### src/rtl/muldiv_unit.sv
// Iterative RV32M multiply/divide unit: radix-2 shift-add multiply and restoring divide.
// Define MULDIV_FAST_MUL_EN to replace the iterative multiply with a single-cycle multiplier.
module muldiv_unit #(
  parameter int XLEN  = 32,
  parameter int CNT_W = 6
) (
  input  logic            clk,
  input  logic            rst,
  input  logic            in_valid,
  output logic            in_ready,
  input  logic [2:0]      op,
  input  logic [XLEN-1:0] a,
  input  logic [XLEN-1:0] b,
  input  logic            flush,
  output logic            out_valid,
  input  logic            out_ready,
  output logic [XLEN-1:0] result,
  output logic            busy
);

  typedef enum logic [1:0] {IDLE, CALC, FIX, DONE} state_t;

  localparam logic [2:0]      OP_MUL    = 3'b000;
  localparam logic [2:0]      OP_MULH   = 3'b001;
  localparam logic [2:0]      OP_MULHSU = 3'b010;
  localparam logic [XLEN-1:0] MIN_INT   = {1'b1, {(XLEN-1){1'b0}}};
`ifdef MULDIV_FAST_MUL_EN
  localparam logic FAST_MUL = 1'b1;
`else
  localparam logic FAST_MUL = 1'b0;
`endif

  state_t              state_q, state_d;
  logic [2:0]          op_q, op_d;
  logic [2*XLEN-1:0]   acc_q, acc_d;
  logic [XLEN-1:0]     mcand_q, mcand_d;
  logic [CNT_W-1:0]    cnt_q, cnt_d;
  logic                neg_q, neg_d;
  logic                dz_q, dz_d;
  logic                ovf_q, ovf_d;
  logic [XLEN-1:0]     result_q, result_d;

  logic                a_signed, b_signed, a_neg, b_neg;
  logic [XLEN-1:0]     a_mag, b_mag;
  logic                div_zero, div_ovf, neg_in, fast_in, accept;
  logic [XLEN:0]       mul_sum;
  logic [2*XLEN-1:0]   mul_next, div_next, mul_prod;
  logic [XLEN-1:0]     div_shift, div_rem, lo_fix, hi_fix, fix_res;
  logic                div_ge;
`ifdef MULDIV_FAST_MUL_EN
  logic                fm_a_ext, fm_b_ext;
  logic [2*XLEN-1:0]   fm_a, fm_b;
`endif

  // Operand decode: magnitudes, final-sign flag and the fast-path special cases.
  always_comb begin
    a_signed = op[2] ? ~op[0] : (op == OP_MULH || op == OP_MULHSU);
    b_signed = op[2] ? ~op[0] : (op == OP_MULH);
    a_neg    = a_signed & a[XLEN-1];
    b_neg    = b_signed & b[XLEN-1];
    a_mag    = a_neg ? -a : a;
    b_mag    = b_neg ? -b : b;
    div_zero = op[2] & (b == '0);
    div_ovf  = op[2] & ~op[0] & (a == MIN_INT) & (b == '1);
    neg_in   = (op[2] & op[1]) ? a_neg : (a_neg ^ b_neg);
    fast_in  = div_zero | div_ovf | (FAST_MUL & ~op[2]);
    accept   = in_valid & in_ready & ~flush;
  end

  always_ff @(posedge clk or posedge rst) begin
    if (rst) state_q <= IDLE;
    else     state_q <= state_d;
  end

  always_comb begin
    state_d = state_q;
    case (state_q)
      IDLE: if (accept) state_d = fast_in ? FIX : CALC;
      CALC: if (flush) state_d = IDLE;
            else if (cnt_q == CNT_W'(XLEN-1)) state_d = FIX;
      FIX:  state_d = flush ? IDLE : DONE;
      DONE: if (flush || out_ready) state_d = IDLE;
      default: state_d = IDLE;
    endcase
  end

  always_comb begin
    in_ready  = (state_q == IDLE);
    busy      = (state_q != IDLE);
    out_valid = (state_q == DONE);
    result    = result_q;
  end

  // One radix-2 step; the divide carry-out bit guarantees the subtract fits in XLEN bits.
  always_comb begin
    mul_sum   = {1'b0, acc_q[2*XLEN-1:XLEN]} + (acc_q[0] ? {1'b0, mcand_q} : '0);
    mul_next  = {mul_sum, acc_q[XLEN-1:1]};
    div_shift = {acc_q[2*XLEN-2:XLEN], acc_q[XLEN-1]};
    div_ge    = acc_q[2*XLEN-1] | (div_shift >= mcand_q);
    div_rem   = div_ge ? (div_shift - mcand_q) : div_shift;
    div_next  = {div_rem, acc_q[XLEN-2:0], div_ge};
  end

  always_comb begin
    lo_fix = neg_q ? -acc_q[XLEN-1:0] : acc_q[XLEN-1:0];
    hi_fix = neg_q ? -acc_q[2*XLEN-1:XLEN] : acc_q[2*XLEN-1:XLEN];
`ifdef MULDIV_FAST_MUL_EN
    fm_a_ext = (op_q == OP_MULH || op_q == OP_MULHSU) & acc_q[XLEN-1];
    fm_b_ext = (op_q == OP_MULH) & acc_q[2*XLEN-1];
    fm_a     = {{XLEN{fm_a_ext}}, acc_q[XLEN-1:0]};
    fm_b     = {{XLEN{fm_b_ext}}, acc_q[2*XLEN-1:XLEN]};
    mul_prod = fm_a * fm_b;
`else
    mul_prod = neg_q ? -acc_q : acc_q;
`endif
    if (op_q[2]) begin
      if (dz_q)       fix_res = op_q[1] ? acc_q[XLEN-1:0] : '1;
      else if (ovf_q) fix_res = op_q[1] ? '0 : MIN_INT;
      else            fix_res = op_q[1] ? hi_fix : lo_fix;
    end else begin
      fix_res = (op_q == OP_MUL) ? mul_prod[XLEN-1:0] : mul_prod[2*XLEN-1:XLEN];
    end
  end

  // Fast-path ops keep the raw operands {b, a} in the accumulator for the fix-up stage.
  always_comb begin
    op_d     = op_q;
    acc_d    = acc_q;
    mcand_d  = mcand_q;
    cnt_d    = cnt_q;
    neg_d    = neg_q;
    dz_d     = dz_q;
    ovf_d    = ovf_q;
    result_d = result_q;
    case (state_q)
      IDLE: if (accept) begin
        op_d    = op;
        neg_d   = neg_in;
        dz_d    = div_zero;
        ovf_d   = div_ovf;
        cnt_d   = '0;
        acc_d   = fast_in ? {b, a} : {{XLEN{1'b0}}, a_mag};
        mcand_d = b_mag;
      end
      CALC: begin
        acc_d = op_q[2] ? div_next : mul_next;
        cnt_d = cnt_q + 1'b1;
      end
      FIX: if (!flush) result_d = fix_res;
      default: ;
    endcase
  end

  always_ff @(posedge clk or posedge rst) begin
    if (rst) begin
      op_q     <= '0;
      acc_q    <= '0;
      mcand_q  <= '0;
      cnt_q    <= '0;
      neg_q    <= 1'b0;
      dz_q     <= 1'b0;
      ovf_q    <= 1'b0;
      result_q <= '0;
    end else begin
      op_q     <= op_d;
      acc_q    <= acc_d;
      mcand_q  <= mcand_d;
      cnt_q    <= cnt_d;
      neg_q    <= neg_d;
      dz_q     <= dz_d;
      ovf_q    <= ovf_d;
      result_q <= result_d;
    end
  end

endmodule

### config.mk
export PLATFORM = asap7
export DESIGN_NAME = muldiv_unit
export DESIGN_NICKNAME = d
export VERILOG_FILES = /design/src/rtl/muldiv_unit.sv
export SDC_FILE = /design/constraint.sdc
export NUM_CORES = 1
export LEC_CHECK = 0
export BUFFER_PORTS_ARGS = -buffer_cell BUFx2_ASAP7_75t_R
export CORE_UTILIZATION = 45
export CORNER = TC
export DETAILED_ROUTE_END_ITERATION = 6
export HOLD_SLACK_MARGIN = 3.0
export PLACE_DENSITY = 0.63
export SYNTH_ARGS = -nofsm -noshare
export SYNTH_HDL_FRONTEND = slang
export SYNTH_SLANG_ARGS = --single-unit
### constraint.sdc
# times in ps, capacitances in fF
create_clock -name clk -period 910 [get_ports clk]
set_input_delay 273 -clock clk [delete_from_list [all_inputs] [get_ports clk]]
set_output_delay 273 -clock clk [all_outputs]
set_load 0.5 [all_outputs]
# Yosys cells after proc, flatten, opt, wreduce, memory -nomap -nowiden

Cells that the tools add are included.

Register bits: 142
Bits of input ports: 72
Output and inout port bits: 35
Logic and storage cells: 84

$add $sub $neg: 8
Order comparisons: 1
Equality and inequality tests: 11
Mux-type cells: 30
Bitwise logic cells: 14
Reduce and logical (&&, ||, !) cells: 11

Operators with widths:

| cell                                                 | count |
|---|---|
| 2-to-1 mux 32 bit                                    | 13 |
| 2-to-1 mux 64 bit                                    | 4 |
| negation 32 bit                                      | 4 |
| case mux 64 bit (2 select lines)                     | 1 |
| equality test 32 bit (second input constant)         | 2 |
| negation 64 bit                                      | 1 |
| adder 32 x 32 -> 33 bit                              | 1 |
| >= comparator 32 bit                                 | 1 |
| zero test 32 bit                                     | 1 |
| subtractor 32 bit                                    | 1 |
| 2-to-1 mux 2 bit                                     | 6 |
| case mux 6 bit (2 select lines)                      | 1 |
| AND 1 bit                                            | 9 |
| case mux 2 bit (4 select lines)                      | 1 |
| adder 6 x 1 -> 6 bit (second input constant)         | 1 |
| equality test 6 x 5 -> 1 bit (second input constant) | 1 |
| 2-to-1 mux 6 bit                                     | 1 |
| AND reduction 2 bit                                  | 3 |
| equality test 2 bit (second input constant)          | 2 |
| != test 2 x 1 -> 1 bit (second input constant)       | 2 |
| nonzero test 2 bit                                   | 2 |
| equality test 3 x 1 -> 1 bit (second input constant) | 1 |
| equality test 3 x 2 -> 1 bit (second input constant) | 1 |
| zero test 3 bit                                      | 1 |
| other kinds (9)                                      | 14 |

# Depth between registers and ports, before layout

Gate-level depths: netlist of the first run.

Depth in word-level cells: 8
Depth in mapped cells: 14

# Worst setup path before layout of the first run

Ideal clock, no wire load.

Path kind: input -> register
Start point: in a[4]
End point: reg acc_q[19]
Setup time: 8.6 ps
Arrival time: 675.1 ps
Required time: 901.4 ps
Slack: 226.3 ps
Cell stages on the path: 13
Buffers on the path: 3
Path through: OR5x1 OR5x1 OR5x1 BUFx3 NOR2x1 AND3x1 BUFx3 NOR2x2 BUFx4f NAND2x1 XNOR2x2 OA211x2 AO21x1

Word-level cells in the longest chain between the ends: 7

RTL lines:

| item                                                                    | RTL line | text |
|---|---|---|
| start, declared                                                         | 12       | `input logic [XLEN-1:0] a,` |
| parallel branches: the longest is 4 deep, another holds negation 32 bit | -        |  |
| 2-to-1 mux 64 bit (*)                                                   | 142      | `acc_d = fast_in ? {b, a} : {{XLEN{1'b0}}, a_mag};` |
| 2-to-1 mux 64 bit (*)                                                   | 136      | `IDLE: if (accept) begin` |
| case mux 64 bit (2 select lines) (*)                                    | 135      | `case (state_q)` |
| end signal, assigned                                                    | 157      | `acc_q <= '0;` |
| end signal, assigned                                                    | 166      | `acc_q <= acc_d;` |
| end, declared                                                           | 35       | `logic [2*XLEN-1:0] acc_q, acc_d;` |

Mark *: on every way between the ends. The select of a mux whose other input is x is not followed.
A chain may end at the register's enable or synchronous reset.

# Worst setup path after layout of the first run

Start point: in a[3]
End point: reg acc_q[14]

The elaborated chain is that of the path after synthesis.

==> impl_metrics.py, run 1 <==
metrics = {
    "clocking": {
        "ctsHoldBuffers": 0,
        "clock-sinks": 142,
        "clockBufferDepth": 2,
        "clk_latency_ps": 87,
        "cts_tree": "done",
        "htreeDepth": 4,
        "cts_resized": 0,
        "path_clk_slew_ps": 13,
        "cts_setup_buffers": 0,
        "cts_buffers": 17,
        "cts_root_buffer": "BUFx8",
    },
    "power_and_ir_drop": {
        "seq_power_share_pct": 17.6,
        "intPower_uw": 1830,
        "p_leak_uw": 0.219,
        "switching_share_pct": 45.2,
        "ir_worst_vdd_uv": 3690,
        "p_clk_share_pct": 7.0,
        "pwr-share-comb_pct": 75.5,
        "power.density_nw_per_um2": 11200,
        "p_switching_uw": 1510,
    },
    "sta": {
        "period_share_pct": 76.7,
        "setup_slack_ps": 212,
        "drv_slew": 0,
        "finalSetupViolCount": 0,
        "hold_violations": 0,
        "fmax_ghz": 1.43,
        "finalClockSkew_ps": 10.1,
        "rsz0062_at_grt": "no",
        "worst_pin_slew_ps": 287,
        "slew_headroom_pct": 10.2,
        "tns_ps": 0,
        "period_needed_ps": 698,
    },
    "detailed_routing": {
        "viasPerCell": 8.83,
        "wl_mm": 8.07,
        "wl_per_cell_um": 3.08,
        "wl_m2_mm": 3.10,
        "ant_nets": 0,
        "wl_m3_mm": 3.98,
        "vias": 23200,
        "dr.first_iter.drc_count": 628,
        "drc_errors": 0,
        "drt_pass1_iterations": 4,
        "wl_m4_um": 859,
    },
    "yosys": {
        "yosys-top-cells-area": "DFFASRHQNx1 19%, XNOR2x2 13%, AO21x1 7.8%, OA21x2 6.3%, AND2x2 5.4%",
        "ys_seq_area_share_pct": 19.1,
        "syn_avg_cell_area_um2": 0.121,
        "ys_ff_latch": 142,
        "syn_area_um2": 282,
        "synth.largest_area_cell": "DFFASRHQNx1",
        "yosys.area_share.simple_pct": 24.4,
        "synthAdderAreaFrac_pct": 1.93,
        "synthFlopType": "DFFASRHQNx1",
        "yosysMostFrequentCell": "AO21x1",
        "ys_warn_count": 1,
        "synth_compound_area_share_pct": 30.7,
        "syn_inst": 2334,
        "synth_xor_area_share_pct": 16.7,
        "yosysTopAreaCellShare_pct": 19.1,
        "synth_commonest_cells": "252 x AO21x1, 226 x XNOR2x2, 191 x BUFx2",
        "synth_comb_area_leader": "compound AO/OA/AOI/OAI gates",
        "ys_types": 44,
        "async_flop_share_pct": 100,
    },
    "placed_design": {
        "dp.cells": 2592,
        "dpl_worst_slack_ps": 136,
        "dpl.hpwl_mm": 6.32,
        "io_buffers": 106,
        "place_congestion": 0.617,
    },
    "cells_and_area": {
        "diodes": 0,
        "drive_above_1_share_pct": 43.5,
        "nFillCells": 3302,
        "utilization_pct": 47.8,
        "nNetsFinal": 2501,
        "final_cell_count_no_fill": 2623,
        "area_growth_pct": 5.13,
        "multi_input_area_um2": 208,
        "regArea_um2": 53.8,
    },
    "grt": {
        "grt_pass1_vias": 19700,
        "grt_usage_pct": 12.9,
        "grt-ovfl-total": 0,
        "grt_max_degree": 96,
        "grt_pass1_wl_mm": 11.7,
    },
    "hold_path": {
        "min_to": "result[7]",
        "min_path_type": "reg2reg",
        "min_path_cells": 1,
        "hp-start": "result[7]",
    },
    "worst_setup_path": {
        "reg2regPathDepth": 11,
        "arrival_ps": 770,
        "critPathCaptureType": "register",
        "crit_type": "in2reg",
        "critPathMaxFanout": 25,
        "cp-start-kind": "input port",
        "reg2reg_slack_ps": 257,
        "required_ps": 982,
        "r2r_start": "acc_q[55]",
        "r2r-end": "acc_q[47]",
    },
    "flow_run": {
        "drv_cap": 0,
    },
    "floorplan": {
        "start_util_pct": 45.4,
        "rows": 92,
        "dieHeight_um": 27.0,
        "die-area_um2": 731,
        "die_width_um": 27.0,
        "pin_count": 107,
        "core_area_um2": 621,
    },
    "outcome": {
        "outcome": "complete, no violations",
    },
}
==> through the flow <==
stage          instance area [um^2]  power, uW  hold slack [ps]
2_1_floorplan                   288       2780             54.8
3_3_place_gp                    289       3060             57.0
6_report                        297       3340             57.7
4_1_cts                         296       3310             57.2
5_1_grt                         297       3440             59.9
3_5_place_dp                    289       3070             57.5
==> placed cells by master, fill, tap and decap left out, drive strengths merged, types with 88 or more instances in the layout <==
master / count
BUF: 150
AO21: 253
INV: 148
XNOR2: 227
OA21: 173
TIEHI: 142
OR2: 88
DFFASRHQN: 142
NAND2: 120
AND3: 105
AND2: 173
==> kinds of logic (layout without fill, tap and decap cells) <==
group | after synthesis | in the layout
AOI/OAI and AO/OA | 767 | 767
and+or+nand+nor | 755 | 755
buffers and inverters | 335 | 299
xor gates and xnor gates | 293 | 293
DFF | 142 | 142
adders and majority gates | 41 | 41
other | 1 | 142
==> area by class of cell <==
class                      instances  share of cell area, %
clock inverter                    11                  0.418
multi-input combinational       1856                   70.0
sequential                       142                   18.1
tie                              142                   2.09
clock buffer                      19                   1.92
timing repair buffer             131                   3.52
inverter                         138                   2.06
tap                              184                   1.81
==> flip-flops by register name, summed over array words and instances (netlist names) <==
name	cells
acc_q	64
cnt_q	6
dz_q	1
mcand_q	32
neg_q	1
op_q	3
ovf_q	1
result	32
state_q	2
==> metal layers <==
layer  vias up  GRT usage, %  part of all wire (%)
M7           -             0                     0
M1        8292             -                     -
M2       13200          31.2                    38
M5           0          2.08                   1.6
M3        1584          26.3                    49
M6           0             0                     0
M4         132          3.15                    11
==> power by group through the flow <==
stage | clock [uW] | sequential [uW] | combinational (uW)
2_1_floorplan | 0 | 391 | 2390
3_3_place_gp | 0 | 584 | 2470
3_5_place_dp | 0 | 586 | 2490
4_1_cts | 234 | 582 | 2490
5_1_grt | 242 | 597 | 2600
6_report | 232 | 587 | 2520
==> critical path, cell delays in order <==
cell	delay (ps)
BUFx2	20
OR5x1	60
OR5x1	59
OR5x1	72
NOR2x1	22
AND3x1	55
NOR2x2	71
NAND2x1	37
XNOR2x2	39
OA211x2	30
AO21x1	24
==> worst max-delay path by stage <==
stage	slack, ps	startpoint	endpoint
6_report	212	a[3]	acc_q[14]
5_1_grt	204	a[3]	acc_q[14]
4_1_cts	220	a[3]	acc_q[14]
3_5_place_dp	136	a[3]	acc_q[15]
3_3_place_gp	141	a[3]	acc_q[14]
2_1_floorplan	226	a[4]	acc_q[19]
Note: power is estimated with default switching activity, not from simulation.
==> run 2, diff against run 1 <==
- clock period: 910 -> 700 ps (I/O delays scaled with it)
==> impl_metrics.py, run 2 (synthesis results as in run 1) <==
metrics = {
    "placed_design": {
        "dpl.hpwl_mm": 6.43,
        "dpl_worst_slack_ps": -9.55,
        "io_buffers": 106,
        "dpl-instance-area_um2": 292,
        "place_congestion": 0.630,
    },
    "worst_setup_path": {
        "arrival_ps": 709,
        "cp.buffers_inverters": 1,
        "slowest_stage": "OR5x1",
        "reg2reg_slack_ps": 113,
        "cp-start-kind": "input port",
        "reg2regPathDepth": 12,
        "path_common_cell": "OR5x1",
        "critPathTopFamily": "simple AND/OR/NAND/NOR gates",
        "critPathCaptureType": "register",
        "slowest_delay_ps": 71,
        "crit_type": "in2reg",
        "crit_path_cell_trace": "BUFx2 -> OR5x1 -> OR5x1 -> OR5x1 -> NOR2x1 -> AND3x1 -> NOR2x2 -> NAND2x1 -> XNOR2x2 -> OA211x2 -> AO21x1",
        "cp.depth": 11,
        "required_ps": 771,
        "critPathMaxFanout": 25,
    },
    "sta": {
        "hold_violations": 0,
        "period_share_pct": 91.1,
        "worst_pin_slew_ps": 205,
        "rsz0062_at_grt": "no",
        "fmax_ghz": 1.57,
        "drv_slew": 0,
        "setup_slack_ps": 62.0,
        "slew_headroom_pct": 35.8,
        "finalClockSkew_ps": 9.97,
        "finalSetupViolCount": 0,
        "period_needed_ps": 638,
    },
    "clocking": {
        "path_clk_slew_ps": 14,
        "clk_latency_ps": 86,
        "clock-sinks": 142,
        "cts_root_buffer": "BUFx8",
        "htreeDepth": 4,
        "cts_tree": "done",
        "cts_setup_buffers": 0,
        "cts_resized": 0,
        "ctsHoldBuffers": 0,
        "cts_buffers": 17,
        "clockBufferDepth": 2,
    },
    "grt": {
        "grt_pass1_wl_mm": 11.9,
        "grt_usage_pct": 13.1,
        "grt-ovfl-total": 0,
        "grt_max_degree": 76,
        "grt_pass1_vias": 19900,
    },
    "power_and_ir_drop": {
        "p_clk_share_pct": 7.4,
        "seq_power_share_pct": 15.6,
        "pwr-share-comb_pct": 77.1,
        "p_switching_uw": 1980,
        "switching_share_pct": 45.1,
        "ir_worst_vdd_uv": 4470,
        "p_leak_uw": 0.222,
        "intPower_uw": 2410,
        "power.density_nw_per_um2": 14600,
    },
    "cells_and_area": {
        "largest_register_ffs": 64,
        "design_area_um2": 300,
        "area_growth_pct": 6.22,
        "regMostFlops": "acc_q",
        "final_cell_mix": "252 x AO21x1, 226 x XNOR2x2, 173 x AND2x2, 173 x OA21x2",
        "diodes": 0,
        "drive_above_1_share_pct": 44.1,
        "utilization_pct": 48.3,
        "layout_commonest_cell": "AO21x1",
        "nNetsFinal": 2528,
    },
    "floorplan": {
        "die_width_um": 27.0,
        "dieHeight_um": 27.0,
        "rows": 92,
        "die-area_um2": 731,
        "start_util_pct": 45.4,
        "pin_count": 107,
        "core_area_um2": 621,
    },
    "detailed_routing": {
        "vias": 23400,
        "ant_nets": 0,
        "drt_pass1_iterations": 4,
        "viasPerCell": 8.84,
        "wl_per_cell_um": 3.08,
        "wl_mm": 8.17,
        "dr.first_iter.drc_count": 539,
        "drc_errors": 0,
    },
    "hold_path": {
        "min_path_type": "reg2reg",
        "min_path_cells": 1,
    },
    "flow_run": {
        "drv_cap": 0,
    },
    "outcome": {
        "outcome": "complete, no violations",
    },
}
## run 2: cell count changes in the layout (fill, tap and decap cells not counted), moves of 2 or more
cell,delta
INVx5,+2
BUFx6f,+2
BUFx10,+2
INVx4,-3
BUFx3,+26
## run 2: path summary, 6_finish.rpt
path | from | to
min in group asynchronous | rst | result[21]
hold / removal | result[13] | result[13]
setup / recovery | a[3] | acc_q[23]
max in group asynchronous | rst | mcand_q[10]
setup reg to reg | mcand_q[0] | acc_q[48]
hold reg to reg | result[13] | result[13]
## run 2: per-stage QoR
step	power, uW	setup TNS [ps]	hold WS, ps	instances
after floorplan	3610	0	54.8	2475
after global routing	4510	0	58.2	2652
after global placement	4010	-6.42	56.8	2620
after detailed placement	4030	-72.4	57.1	2620
final	4390	0	56.5	2652
after CTS	4350	0	56.8	2652
## run 2: power groups by stage
stage	clock network, uW	logic (uW)	registers, uW
3_5_place_dp	0	3340	683
4_1_cts	325	3350	678
3_3_place_gp	0	3320	681
5_1_grt	335	3490	694
2_1_floorplan	0	3110	508
6_report	323	3380	684
## run 2: area by class of cell
type | count | area (um^2)
Sequential cell | 142 | 53.8
Clock inverter | 11 | 1.78
Tap cell | 184 | 5.37
Inverter | 138 | 6.12
Clock buffer | 21 | 6.09
Fill cell | 3283 | 321
Tie cell | 142 | 6.21
Multi-Input combinational cell | 1856 | 208
Timing Repair Buffer | 158 | 12.6
## run 2: worst reg2reg max path: stages (launching register included)
cell and delay [ps]:
DFFASRHQNx1 81, INVx1 43, AND2x2 31, FAx1 26
MAJx2 40, OA21x2 29, AO21x1 36, AND4x1 32
OR5x1 79, AND2x2 73, AND2x2 41, XNOR2x2 28
AO221x1 27
## run 2: layer usage
| metal | routed length [um] | vias to the layer above | share of wire, % | GRT usage, % |
|---|---|---|---|---|
| M4 | 876 | 138 | 11 | 3.15 |
| M7 | 2 | - | 0.024 | 0 |
| M5 | 166 | 3 | 2.0 | 2.54 |
| M3 | 4050 | 1691 | 50 | 26.8 |
| M1 | - | 8348 | - | - |
| M6 | 0 | 3 | 0 | 0 |
| M2 | 3080 | 13300 | 38 | 31.2 |
==> run 3, diff against run 2 <==
- CTS_BUF_LIST: not set -> BUFx2_ASAP7_75t_R BUFx4_ASAP7_75t_R BUFx8_ASAP7_75t_R
==> impl_metrics.py, run 3 (synthesis results as in run 1) <==
metrics = {
    "cells_and_area": {
        "largest_register_ffs": 64,
        "area_growth_pct": 5.24,
        "final_cell_mix": "252 x AO21x1, 226 x XNOR2x2, 173 x AND2x2, 173 x OA21x2",
        "regMostFlops": "acc_q",
        "multi_input_area_um2": 208,
        "nNetsFinal": 2528,
        "regArea_um2": 53.8,
        "layout_commonest_cell": "AO21x1",
        "diodes": 0,
        "nFillCells": 3284,
        "drive_above_1_share_pct": 44.1,
        "design_area_um2": 297,
    },
    "clocking": {
        "clock-sinks": 142,
        "cts_buffers": 17,
        "cts_tree": "done",
        "cts_root_buffer": "BUFx8",
        "clk_latency_ps": 71,
        "htreeDepth": 4,
        "clockBufferDepth": 2,
        "path_clk_slew_ps": 17,
        "ctsHoldBuffers": 0,
        "cts_setup_buffers": 0,
        "cts_resized": 0,
    },
    "power_and_ir_drop": {
        "power.density_nw_per_um2": 14400,
        "ir_worst_vdd_uv": 4100,
        "p_leak_uw": 0.217,
        "p_total_uw": 4270,
    },
    "detailed_routing": {
        "viasPerCell": 8.86,
        "wl_mm": 8.16,
        "ant_nets": 0,
        "drc_errors": 0,
        "drt_pass1_iterations": 4,
        "dr.first_iter.drc_count": 594,
        "vias": 23500,
        "wl_per_cell_um": 3.08,
    },
    "placed_design": {
        "dpl-instance-area_um2": 292,
        "dpl.hpwl_mm": 6.43,
        "place_congestion": 0.630,
        "io_buffers": 106,
    },
    "floorplan": {
        "pin_count": 107,
        "start_util_pct": 45.4,
        "die_width_um": 27.0,
        "rows": 92,
        "die-area_um2": 731,
        "dieHeight_um": 27.0,
        "core_area_um2": 621,
    },
    "worst_setup_path": {
        "crit_type": "in2reg",
        "critPathMaxFanout": 25,
        "required_ps": 761,
        "reg2reg_slack_ps": 116,
        "cp-start-kind": "input port",
        "r2r_start": "mcand_q[0]",
        "reg2regPathDepth": 12,
        "arrival_ps": 704,
        "r2r-end": "acc_q[48]",
        "critPathCaptureType": "register",
    },
    "grt": {
        "grt_pass1_vias": 19900,
        "grt_pass1_wl_mm": 11.9,
        "grt_usage_pct": 13.1,
        "grt_max_degree": 76,
        "grt-ovfl-total": 0,
    },
    "hold_path": {
        "min_path_cells": 1,
        "hp-start": "result[13]",
        "min_to": "result[13]",
        "min_path_type": "reg2reg",
    },
    "sta": {
        "slew_headroom_pct": 35.3,
        "worst_pin_slew_ps": 207,
        "rsz0062_at_grt": "no",
        "hold_ws_ps": 56.5,
        "finalClockSkew_ps": 5.86,
        "period_needed_ps": 644,
        "finalSetupViolCount": 0,
        "drv_slew": 0,
        "period_share_pct": 91.9,
        "fmax_ghz": 1.55,
        "tns_ps": 0,
        "hold_violations": 0,
    },
    "outcome": {
        "outcome": "complete, no violations",
    },
    "flow_run": {
        "drv_cap": 0,
    },
}
[run 3: final cells by class]
class / instances / area share [%]
Tie cell: 142 / 2.09
Multi-Input combinational cell: 1856 / 70.0
Clock inverter: 14 / 0.658
Tap cell: 184 / 1.81
Timing Repair Buffer: 158 / 4.23
Sequential cell: 142 / 18.1
Clock buffer: 18 / 1.06
Inverter: 138 / 2.06
[run 3: power breakdown]
part / total, uW / leakage [uW] / switching [uW] / internal [uW]
registers: 683 / 0.0255 / 260 / 423
clock network: 209 / 0.00588 / 111 / 97.8
logic: 3380 / 0.185 / 1590 / 1790
total: 4270 / 0.217 / 1960 / 2310
[run 3: critical path, stage by stage]
cell and delay, ps:
BUFx2 20, OR5x1 60, OR5x1 59, OR5x1 71, NOR2x1 21, AND3x1 55, NOR2x2 71, NAND2x1 36
XNOR2x2 40, OA211x2 31, AO21x1 24
[run 3: routing by layer]
layer	wire length [um]	vias up	GRT usage (%)
M5	172	0	2.49
M2	3060	13300	31.1
M3	4030	1726	26.8
M1	-	8348	-
M4	902	153	3.23
M6	0	0	0
M7	0	-	0
[run 3: metrics by stage]
stage	std cells	setup WS, ps	utilization, %
after CTS	2652	66.1	47.8
after detailed placement	2620	-9.55	47.0
final	2652	56.5	47.8
after global placement	2620	-2.73	47.0
after global routing	2652	50.6	47.8
after floorplan	2475	79.3	-
[run 3: how the worst max path moves through the flow]
stage               startpoint         to  cells past startpoint
global placement          a[3]  acc_q[23]                     11
finish                    a[3]  acc_q[19]                     11
detailed placement        a[3]  acc_q[15]                     11
floorplan                 a[4]  acc_q[19]                     13
global route              a[3]  acc_q[19]                     11
CTS                       a[3]  acc_q[19]                     11
